### src/rtl/mem_arbiter_if.sv
// Cache-to-memory-control handshake bundle: icache and dcache request
// channels, the RAM model channel and the sticky error flag.
interface mem_arbiter_if #(
   parameter int WORD_W = 32
);
   // instruction side
   logic              iREN;
   logic [WORD_W-1:0] iaddr;
   logic              iwait;
   logic [WORD_W-1:0] iload;
   // data side
   logic              dREN;
   logic              dWEN;
   logic [WORD_W-1:0] daddr;
   logic [WORD_W-1:0] dstore;
   logic              dwait;
   logic [WORD_W-1:0] dload;
   // RAM side
   logic              ramREN;
   logic              ramWEN;
   logic [WORD_W-1:0] ramaddr;
   logic [WORD_W-1:0] ramstore;
   logic [WORD_W-1:0] ramload;
   logic [1:0]        ramstate;
   // status
   logic              mem_err;

   // arbiter view (responder)
   modport slave (
      input  iREN, iaddr, dREN, dWEN, daddr, dstore, ramload, ramstate,
      output iwait, iload, dwait, dload, ramREN, ramWEN, ramaddr, ramstore, mem_err
   );

   // caches plus RAM model view (requesters and memory)
   modport master (
      output iREN, iaddr, dREN, dWEN, daddr, dstore, ramload, ramstate,
      input  iwait, iload, dwait, dload, ramREN, ramWEN, ramaddr, ramstore, mem_err
   );
endinterface

### src/rtl/mem_arbiter.sv
// Memory arbiter: single-ported RAM shared by icache and dcache. Data
// requests win by default, but after MAX_D_STREAK back-to-back data grants
// a pending fetch is forced through. Transfers that never see ACCESS are
// aborted after TIMEOUT cycles and flagged on the sticky mem_err.
module mem_arbiter #(
   parameter int WORD_W       = 32,
   parameter int MAX_D_STREAK = 4,
   parameter int TIMEOUT      = 255
) (
   input  logic          CLK,
   input  logic          nRST,
   mem_arbiter_if.slave  bus
);
   localparam int SW = $clog2(MAX_D_STREAK + 1);
   localparam int TW = $clog2(TIMEOUT + 1);
   localparam logic [SW-1:0] STREAK_MAX = SW'(MAX_D_STREAK);
   localparam logic [TW-1:0] TMO_MAX    = TW'(TIMEOUT);
   localparam logic [1:0]    RS_ACCESS  = 2'd2;
   localparam logic [1:0]    RS_ERROR   = 2'd3;

   typedef enum logic [1:0] {
      IDLE  = 2'd0,
      IXFER = 2'd1,
      DXFER = 2'd2
   } arbState_t;

   arbState_t     state_r, nextState_s;
   logic [SW-1:0] streak_r, streakNext_s;
   logic [TW-1:0] tmo_r;
   logic          memErr_r, errSet_s;
   logic          dReq_s, access_s, fault_s;

   assign dReq_s   = bus.dREN | bus.dWEN;
   assign access_s = (bus.ramstate == RS_ACCESS);
   // a completed access takes precedence over a coincident timeout
   assign fault_s  = (bus.ramstate == RS_ERROR) || (tmo_r == TMO_MAX);
   assign bus.mem_err = memErr_r;

   // Next-state decode and RAM/cache handshake outputs for the current state
   always_comb begin
      nextState_s  = state_r;
      streakNext_s = streak_r;
      errSet_s     = 1'b0;
      bus.iwait    = 1'b1;
      bus.dwait    = 1'b1;
      bus.ramREN   = 1'b0;
      bus.ramWEN   = 1'b0;
      bus.ramaddr  = {WORD_W{1'b0}};
      bus.ramstore = {WORD_W{1'b0}};
      bus.iload    = bus.ramload;
      bus.dload    = bus.ramload;
      case (state_r)
         IDLE: begin
            if (!bus.iREN) begin
               streakNext_s = {SW{1'b0}};
            end else begin
               streakNext_s = streak_r;
            end
            if (dReq_s && !(bus.iREN && (streak_r == STREAK_MAX))) begin
               nextState_s = DXFER;
            end else if (bus.iREN) begin
               nextState_s = IXFER;
            end else begin
               nextState_s = IDLE;
            end
         end
         IXFER: begin
            bus.ramaddr = bus.iaddr;
            if (!bus.iREN) begin
               // icache hit: request withdrawn, enables drop this cycle
               nextState_s = IDLE;
            end else begin
               bus.ramREN = 1'b1;
               if (access_s) begin
                  bus.iwait    = 1'b0;
                  streakNext_s = {SW{1'b0}};
                  nextState_s  = IDLE;
               end else if (fault_s) begin
                  errSet_s    = 1'b1;
                  nextState_s = IDLE;
               end else begin
                  nextState_s = IXFER;
               end
            end
         end
         DXFER: begin
            bus.ramaddr  = bus.daddr;
            bus.ramstore = bus.dstore;
            if (!dReq_s) begin
               nextState_s = IDLE;
            end else begin
               // a write wins when both enables are raised
               bus.ramWEN = bus.dWEN;
               bus.ramREN = bus.dREN & ~bus.dWEN;
               if (access_s) begin
                  bus.dwait   = 1'b0;
                  nextState_s = IDLE;
                  if (streak_r != STREAK_MAX) begin
                     streakNext_s = streak_r + SW'(1);
                  end else begin
                     streakNext_s = streak_r;
                  end
               end else if (fault_s) begin
                  errSet_s    = 1'b1;
                  nextState_s = IDLE;
               end else begin
                  nextState_s = DXFER;
               end
            end
         end
         default: begin
            nextState_s = IDLE;
         end
      endcase
   end

   // State, grant streak, transfer timeout counter and sticky error flag
   always_ff @(posedge CLK or negedge nRST) begin
      if (!nRST) begin
         state_r  <= IDLE;
         streak_r <= {SW{1'b0}};
         tmo_r    <= {TW{1'b0}};
         memErr_r <= 1'b0;
      end else begin
         state_r  <= nextState_s;
         streak_r <= streakNext_s;
         // every transfer is entered from IDLE, so clearing there restarts it
         if (state_r == IDLE) begin
            tmo_r <= {TW{1'b0}};
         end else begin
            tmo_r <= tmo_r + TW'(1);
         end
         if (errSet_s) begin
            memErr_r <= 1'b1;
         end else begin
            memErr_r <= memErr_r;
         end
      end
   end
endmodule

### src/flat_wrapper.sv
// flat-port wrapper written by rule: the top's interface ports become plain ports
module mem_arbiter_flat 
#(
   parameter int WORD_W       = 32,
   parameter int MAX_D_STREAK = 4,
   parameter int TIMEOUT      = 255
)
  (CLK, nRST, bus_iREN, bus_iaddr, bus_dREN, bus_dWEN, bus_daddr, bus_dstore, bus_ramload, bus_ramstate, bus_iwait, bus_iload, bus_dwait, bus_dload, bus_ramREN, bus_ramWEN, bus_ramaddr, bus_ramstore, bus_mem_err);
  mem_arbiter_if #(.WORD_W(WORD_W)) bus_i ();
  input  logic CLK;
  input  logic nRST;
  input wire logic [$bits(bus_i.iREN)-1:0] bus_iREN;
  input wire logic [$bits(bus_i.iaddr)-1:0] bus_iaddr;
  input wire logic [$bits(bus_i.dREN)-1:0] bus_dREN;
  input wire logic [$bits(bus_i.dWEN)-1:0] bus_dWEN;
  input wire logic [$bits(bus_i.daddr)-1:0] bus_daddr;
  input wire logic [$bits(bus_i.dstore)-1:0] bus_dstore;
  input wire logic [$bits(bus_i.ramload)-1:0] bus_ramload;
  input wire logic [$bits(bus_i.ramstate)-1:0] bus_ramstate;
  output wire logic [$bits(bus_i.iwait)-1:0] bus_iwait;
  output wire logic [$bits(bus_i.iload)-1:0] bus_iload;
  output wire logic [$bits(bus_i.dwait)-1:0] bus_dwait;
  output wire logic [$bits(bus_i.dload)-1:0] bus_dload;
  output wire logic [$bits(bus_i.ramREN)-1:0] bus_ramREN;
  output wire logic [$bits(bus_i.ramWEN)-1:0] bus_ramWEN;
  output wire logic [$bits(bus_i.ramaddr)-1:0] bus_ramaddr;
  output wire logic [$bits(bus_i.ramstore)-1:0] bus_ramstore;
  output wire logic [$bits(bus_i.mem_err)-1:0] bus_mem_err;
  assign bus_i.iREN = bus_iREN;
  assign bus_i.iaddr = bus_iaddr;
  assign bus_i.dREN = bus_dREN;
  assign bus_i.dWEN = bus_dWEN;
  assign bus_i.daddr = bus_daddr;
  assign bus_i.dstore = bus_dstore;
  assign bus_i.ramload = bus_ramload;
  assign bus_i.ramstate = bus_ramstate;
  assign bus_iwait = bus_i.iwait;
  assign bus_iload = bus_i.iload;
  assign bus_dwait = bus_i.dwait;
  assign bus_dload = bus_i.dload;
  assign bus_ramREN = bus_i.ramREN;
  assign bus_ramWEN = bus_i.ramWEN;
  assign bus_ramaddr = bus_i.ramaddr;
  assign bus_ramstore = bus_i.ramstore;
  assign bus_mem_err = bus_i.mem_err;
  mem_arbiter #(.WORD_W(WORD_W), .MAX_D_STREAK(MAX_D_STREAK), .TIMEOUT(TIMEOUT)) u_core (.CLK(CLK), .nRST(nRST), .bus(bus_i));
endmodule
### config.mk
export PLATFORM = asap7
export DESIGN_NAME = mem_arbiter_flat
export DESIGN_NICKNAME = d
export VERILOG_FILES = /design/src/rtl/mem_arbiter_if.sv /design/src/rtl/mem_arbiter.sv /design/src/flat_wrapper.sv
export SDC_FILE = /design/constraint.sdc
export NUM_CORES = 1
export LEC_CHECK = 0
export BUFFER_PORTS_ARGS = -buffer_cell BUFx2_ASAP7_75t_R
export CORE_ASPECT_RATIO = 1.4
export CORE_UTILIZATION = 35
export CORNER = TC
export CTS_CLUSTER_DIAMETER = 50
export DETAILED_ROUTE_END_ITERATION = 6
export PLACE_DENSITY = 0.92
export SETUP_SLACK_MARGIN = 2.0
export SLEW_MARGIN = 15
export SYNTH_ARGS = -nofsm -noshare
export SYNTH_HDL_FRONTEND = slang
export SYNTH_SLANG_ARGS = --single-unit
### constraint.sdc
# times in ps, capacitances in fF
create_clock -name CLK -period 720 [get_ports CLK]
set_clock_uncertainty 5 [all_clocks]
set_input_delay 0 -clock CLK [delete_from_list [all_inputs] [get_ports CLK]]
set_output_delay 0 -clock CLK [all_outputs]
set_load 3 [all_outputs]
==> results.md, run 1 <==
- Outcome: finished, final reports clean
- CP Launch Type: flip-flop
- Die W: around 9 um
- Core Rows: 35
- Post-layout util: 0.559
- Clock latency on the worst-skew pair: 43 ps
- CP arrival: 403 ps
- GRT overflow: 0
- Synthesized area per cell: around 0.11 um2
- Initial Util: 0.364
- Postcts setup bufs: 0
- CTS Sinks: 14
- GRT Total Usage: 0.0990
- CTS tree: done
- Vias in the first global route: approximately 2700
- Final setup violation count: 0
- Vias per std cell: about 6.3
- DR iter-0 viols: 44
- Register area share after synthesis: 0.223
- DR WL M4: 176 um
- Antenna diodes: 0
- Cells after Synth: between 200 and 250
- Area leader, netlist: BUFx2
- Clk slew on worst S/H paths: around 26 ps
- Max transition margin: 0.195
- Most common cell after layout, fill and taps aside: BUFx2
- Hpwl dp: a little under 700 um
- Top cells by area, synth: BUFx2 24%, DFFASRHQNx1 22%, AO22x1 18%
- Leak: 0.0279 uW
- Setup CP Type: reg -> out
- Reg2reg start: u_core.state_r[1]
- Crit path max fanout: 36
- Worst Tran Pin Value: ~260 ps
- Routed Wire Length: between 900 and 1000 um
- Max Slew Vio Count: 0
- Post-DR wirelength/cell: around 2.1 um
- CTS Root Cell: BUFx2
- Mapped cell area: about 24 um2
- MaxCap Viol Count: 0
- Total CTS buffers: 3
- Maximum operating frequency: roughly 2500 MHz
- Die Ht: approximately 12 um
- Maximum root-to-sink buffer count: 2
- Final setup TNS: 0 ps
- Layout cell share with drive strength beyond 1: 0.620
- DRC Markers: 0
- Final net count: between 500 and 600
- Required @ worst endpoint: 715 ps
- Vias post-DR: 2793
- # hold bufs at CTS: 39
- Synth top area share: 0.236
- Fin crit share: 0.566
- Hold_sp: bus_dREN
- Ports: 268
- Final Hold Viols: 0
- Distinct cells, synth: 22
- FF+latch count, synth: 14
- Die Area: around 110 um2
- M2 wire length: between 200 and 300 um
- First-pass GRT wire length: roughly 1300 um
- PD cells: ~3000 mW/mm2
- Post-cts sizing count: 0
- Core footprint: 65.3 um2
- Gpl congestion: ~0.58
- P&R area growth vs syn: 53.4%
- Fin crit period: 408 ps
- RSZ-0062 raised after global routing: false
- Input/output buffers: about 170
- Commonest non-fill, non-tap cells in the layout: 213 x BUFx2, 39 x AND3x1, 32 x AO22x1
- Largest net degree at the start of global routing: 41
- Antenna-violating nets left: 0
- TritonRoute pass-1 iters: 4
- Critical path origin: u_core.state_r[1]
- VDD IR-drop max: about 0.64 mV
- M3 WL: between 300 and 400 um
- Yosys warnings: 1
- CTS H-tree depth: 1
- HP Class: in -> reg
- Crit end category: primary output
[cell usage after synthesis, drive strengths merged]
cell / number
DFFASRHQN: 14
OA21: 5
AND3: 39
NOR3: 1
AOI22: 1
AND4: 1
TIEHI: 1
NAND2: 10
OAI21: 2
AOI21: 2
OR4: 1
INV: 11
OR2: 1
XOR2: 2
OR3: 5
AND5: 1
AO22: 32
BUF: 77
AO21: 7
AO32: 1
OA211: 2
AND2: 5
[power by group]
| part | internal, uW | switching (uW) | total (uW) |
|---|---|---|---|
| Sequential | 18.3 | 3.74 | 22.0 |
| Clock | 8.91 | 7.77 | 16.7 |
| Combinational | 33.2 | 37.9 | 71.2 |
| Total | 60.5 | 49.4 | 110 |
[sequential cells by signal (all words and copies together) (netlist names)]
name,flops
u_core.bus.mem_err,1
u_core.tmo_r,8
u_core.streak_r,3
u_core.state_r,2
[critical path: stages, from the launching register on]
cell         delay, ps
DFFASRHQNx1         82
INVx1              115
AND2x2              85
AO22x1              42
BUFx2               25
[path summary, 6_finish.rpt]
path | to | slack [ps] | cells after the start
worst min-delay path | u_core.state_r[0] | 2 | 4
worst max register to register | u_core.streak_r[1] | 342 | 5
min in group asynchronous | u_core.tmo_r[4] | 12 | 5
worst max-delay path | bus_ramaddr[20] | 312 | 4
max in group asynchronous | u_core.tmo_r[0] | 676 | 5
worst min register to register | u_core.bus.mem_err | 50 | 1
[logic make-up after synthesis]
group                  count (synthesis)  share of synthesized area
AND/OR/NAND/NOR                       64                      0.241
other                                  1                    0.00184
XOR/XNOR                               2                     0.0135
buffers and inverters                 88                      0.256
AO/OA/AOI/OAI                         52                      0.264
flip-flops                            14                      0.223
[through the flow]
step | cells | area [um2] | hold WS [ps] | setup slack, ps | power [uW]
final | 441 | 36.5 | 1.75 | 312 | 110
after global routing | 441 | 36.5 | 0.914 | 295 | 114
after CTS | 441 | 36.5 | 1.41 | 316 | 110
after detailed placement | 398 | 33.3 | -4.91 | 349 | 83.5
after global placement | 398 | 33.3 | -4.91 | 358 | 82.7
after floorplan | 234 | 24.4 | -26.2 | 453 | 70.2
[cell type report]
| class | instances | area [um2] |
|---|---|---|
| inverter | 11 | 0.481 |
| timing repair buffer | 210 | 15.3 |
| fill | 354 | 28.8 |
| tie | 14 | 0.612 |
| tap | 70 | 2.04 |
| sequential | 14 | 5.31 |
| clock buffer | 4 | 0.394 |
| multi-input combinational | 118 | 12.3 |
[layer usage]
layer,vias to the layer above,share of wire,track usage
M1,1000,-,-
M5,0,0.11,0.0636
M2,1299,0.28,0.178
M3,352,0.42,0.189
M6,0,0,0
M4,142,0.19,0.0591
M7,-,0,0
(Power assumes the default switching activity.)
==> inputs of run 2 (changes only) <==
--- a/config.mk
+++ b/config.mk
@@ -7,11 +7,11 @@
 export LEC_CHECK = 0
 export BUFFER_PORTS_ARGS = -buffer_cell BUFx2_ASAP7_75t_R
 export CORE_ASPECT_RATIO = 1.4
-export CORE_UTILIZATION = 35
+export CORE_UTILIZATION = 30
 export CORNER = TC
 export CTS_CLUSTER_DIAMETER = 50
 export DETAILED_ROUTE_END_ITERATION = 6
-export PLACE_DENSITY = 0.92
+export PLACE_DENSITY = 0.85
 export SETUP_SLACK_MARGIN = 2.0
 export SLEW_MARGIN = 15
 export SYNTH_ARGS = -nofsm -noshare
==> constraint.sdc (replaced) <==
# times in ps, capacitances in fF
create_clock -name CLK -period 330 [get_ports CLK]
set_clock_uncertainty 5 [all_clocks]
set_input_delay 0 -clock CLK [delete_from_list [all_inputs] [get_ports CLK]]
set_output_delay 0 -clock CLK [all_outputs]
set_load 3 [all_outputs]
==> results.md, run 2 (same netlist as run 1, synthesis figures left out) <==
- Crit end category: primary output
- Vias per std cell: 6.06 (-4.4%)
- Clock latency on the worst-skew pair: 42 ps (-2 ps)
- Outcome: finished, final reports clean
- Final Hold Viols: 0 (unchanged)
- Maximum root-to-sink buffer count: 2 (unchanged)
- First-pass GRT wire length: 1220 um (-8.3%)
- Post-cts sizing count: 0 (unchanged)
- Layout cell share with drive strength beyond 1: 0.623 (+0.00305)
- Biggest register: u_core.tmo_r
- Sequential Area: 5.31 um2 (unchanged)
- Post-DR wirelength/cell: 1.90 um (-9.5%)
- HP Class: in -> reg
- Dpl cells: 407 (+2.3%)
- Routed Wire Length: 856 um (-7.7%)
- Antenna diodes: 0 (unchanged)
- Ports: 268 (unchanged)
- CTS Sinks: 14 (unchanged)
- CP Launch Type: flip-flop
- Combinational power share: 0.659 (+0.011)
- Commonest non-fill, non-tap cells in the layout: 213 x BUFx2, 39 x AND3x1, 32 x AO22x1
- Slowest stage cell, crit path: DFFASRHQNx1
- Int Power: 132 uW (+120%)
- Die Area: 119 um2 (+13%)
- Crit-path cells: INVx1 -> AND2x2 -> BUFx3 -> AO22x1 -> BUFx2
- Die Ht: 12.5 um (+6.6%)
- Vias in the first global route: 2689 (-1.6%)
- Initial Util: 0.311 (-0.0531)
- Max Used Layer: M5
- GRT Total Usage: 0.0780 (-0.0210)
- Fin crit share: 0.926
- Fin crit period: between 300 and 400 ps
- Switching share of power: 0.443 (-0.00630)
- Setup CP Type: reg -> out
- Seq pwr share: 0.195 (-0.006)
- Top delay family on crit path: buffers and inverters
- Clock Power Share: 0.146 (-0.006)
- Hpwl dp: 643 um (-6.7%)
- Max Slew Vio Count: 0 (unchanged)
- M2 wire length: 256 um (-0.39%)
- DR WL M4: 150 um (-15%)
- Most common cell after layout, fill and taps aside: BUFx2
- VDD IR-drop max: 1.76 mV (+180%)
- Input/output buffers: 171 (unchanged)
- Die W: 9.53 um (+6.2%)
- Leak: 0.0283 uW (+1.4%)
- Gpl congestion: 0.602 (+3.3%)
- Antenna-violating nets left: 0 (unchanged)
- Biggest regs: u_core.tmo_r x8, u_core.streak_r x3, u_core.state_r x2
- Final net count: 510 (+0.59%)
- NetSw: 105 uW (+110%)
- MaxCap Viol Count: 0 (unchanged)
- CTS H-tree depth: 1 (unchanged)
- CP arrival: 301 ps (-102 ps)
- Max reg flops: 8 (unchanged)
- Clk slew on worst S/H paths: 25 ps (-2 ps)
- GRT overflow: 0 (unchanged)
- RSZ-0062 raised after global routing: false
- Crit path max fanout: 32 (-11%)
- CTS tree: done
- M3 WL: 362 um (-7.9%)
- DR iter-0 viols: 37 (-16%)
- Total CTS buffers: 3 (unchanged)
- Max transition margin: 0.704 (+0.509)
- DRC Markers: 0 (unchanged)
- Delay of the slowest critical-path stage: 82 ps (-32 ps)
- CTS Root Cell: BUFx2
- Final setup TNS: 0 ps (unchanged)
- Vias post-DR: 2725 (-2.4%)
- WP buf/inv: 3 (+1)
- Core Rows: 38 (+8.6%)
- Cell Count, Final, Fillers Out: 450 (+2.0%)
- Required @ worst endpoint: 325 ps (-390 ps)
- Worst Tran Pin Value: 94.9 ps (-163 ps)
- PD cells: 6440 mW/mm2 (+110%)
- Area taken by multi-input logic gates: 12.3 um2 (unchanged)
- P&R area growth vs syn: 55.2%
- Largest net degree at the start of global routing: 35 (-15%)
- Final setup violation count: 0 (unchanged)
- Core footprint: 76.5 um2 (+17%)
- Maximum operating frequency: around 3300 MHz
- TritonRoute pass-1 iters: 4 (unchanged)
- Number of fill cells: 363 (+2.5%)
-- run 2: cell types whose count changed in the layout (fill, tap and decap cells not counted), sizes merged --
cell | previous run | this run
BUF | 214 | 217
-- run 2: routing by layer --
layer  up-vias  track usage
M5           0       0.0443
M7           -            0
M1        1006            -
M2        1264        0.149
M6           0            0
M3         321        0.145
M4         134       0.0485
-- run 2: worst paths after layout --
check | start | endpoint | slack, ps | depth (start not counted)
setup / recovery | u_core.state_r[1] | bus_ramaddr[26] | 24 | 5
hold / removal | bus_iREN | u_core.state_r[0] | 1 | 4
setup reg to reg | u_core.tmo_r[1] | u_core.tmo_r[7] | 50 | 5
hold reg to reg | u_core.bus.mem_err | u_core.bus.mem_err | 50 | 1
max in group asynchronous | nRST | u_core.streak_r[1] | 285 | 5
min in group asynchronous | nRST | u_core.bus.mem_err | 15 | 5
-- run 2: power groups by stage --
stage / combinational [uW] / clock (uW) / sequential (uW)
6_report: 157 / 34.7 / 46.4
5_1_grt: 163 / 36.5 / 46.9
4_1_cts: 157 / 34.9 / 46.5
3_5_place_dp: 135 / 0 / 47.6
3_3_place_gp: 134 / 0 / 47.1
2_1_floorplan: 107 / 0 / 46.4
-- run 2: final cells by class --
type	instances	share of cell area
Timing Repair Buffer	213	0.422
Tap cell	76	0.0600
Tie cell	14	0.0166
Inverter	11	0.0130
Sequential cell	14	0.144
Clock buffer	4	0.0107
Multi-Input combinational cell	118	0.334
-- run 2: what timing repair did --
action                                 4_1_cts  5_1_grt
endpoints found under the hold margin       79        0
setup buffers                                0        0
hold buffers                                39        0
setup endpoints to repair                    0        0
-- run 2: through the flow --
stage / worst slack, ps / util / total power, uW / hold slack (ps) / instance area [um2]
global route: 14.5 / 0.483 / 246 / 1.88 / 36.9
floorplan: 63.3 / - / 153 / -26.2 / 24.4
finish: 24.3 / 0.483 / 238 / 1.30 / 36.9
CTS: 26.5 / 0.483 / 239 / 1.31 / 36.9
detailed placement: 54.3 / 0.441 / 182 / -4.91 / 33.7
global placement: 57.9 / 0.441 / 181 / -4.91 / 33.7
-- run 2: worst reg2reg max path, stage by stage (launching register included) --
cell         delay [ps]
DFFASRHQNx1          76
OR4x2                57
OR2x2                31
OR3x1                39
XOR2x2               37
AND2x2               19
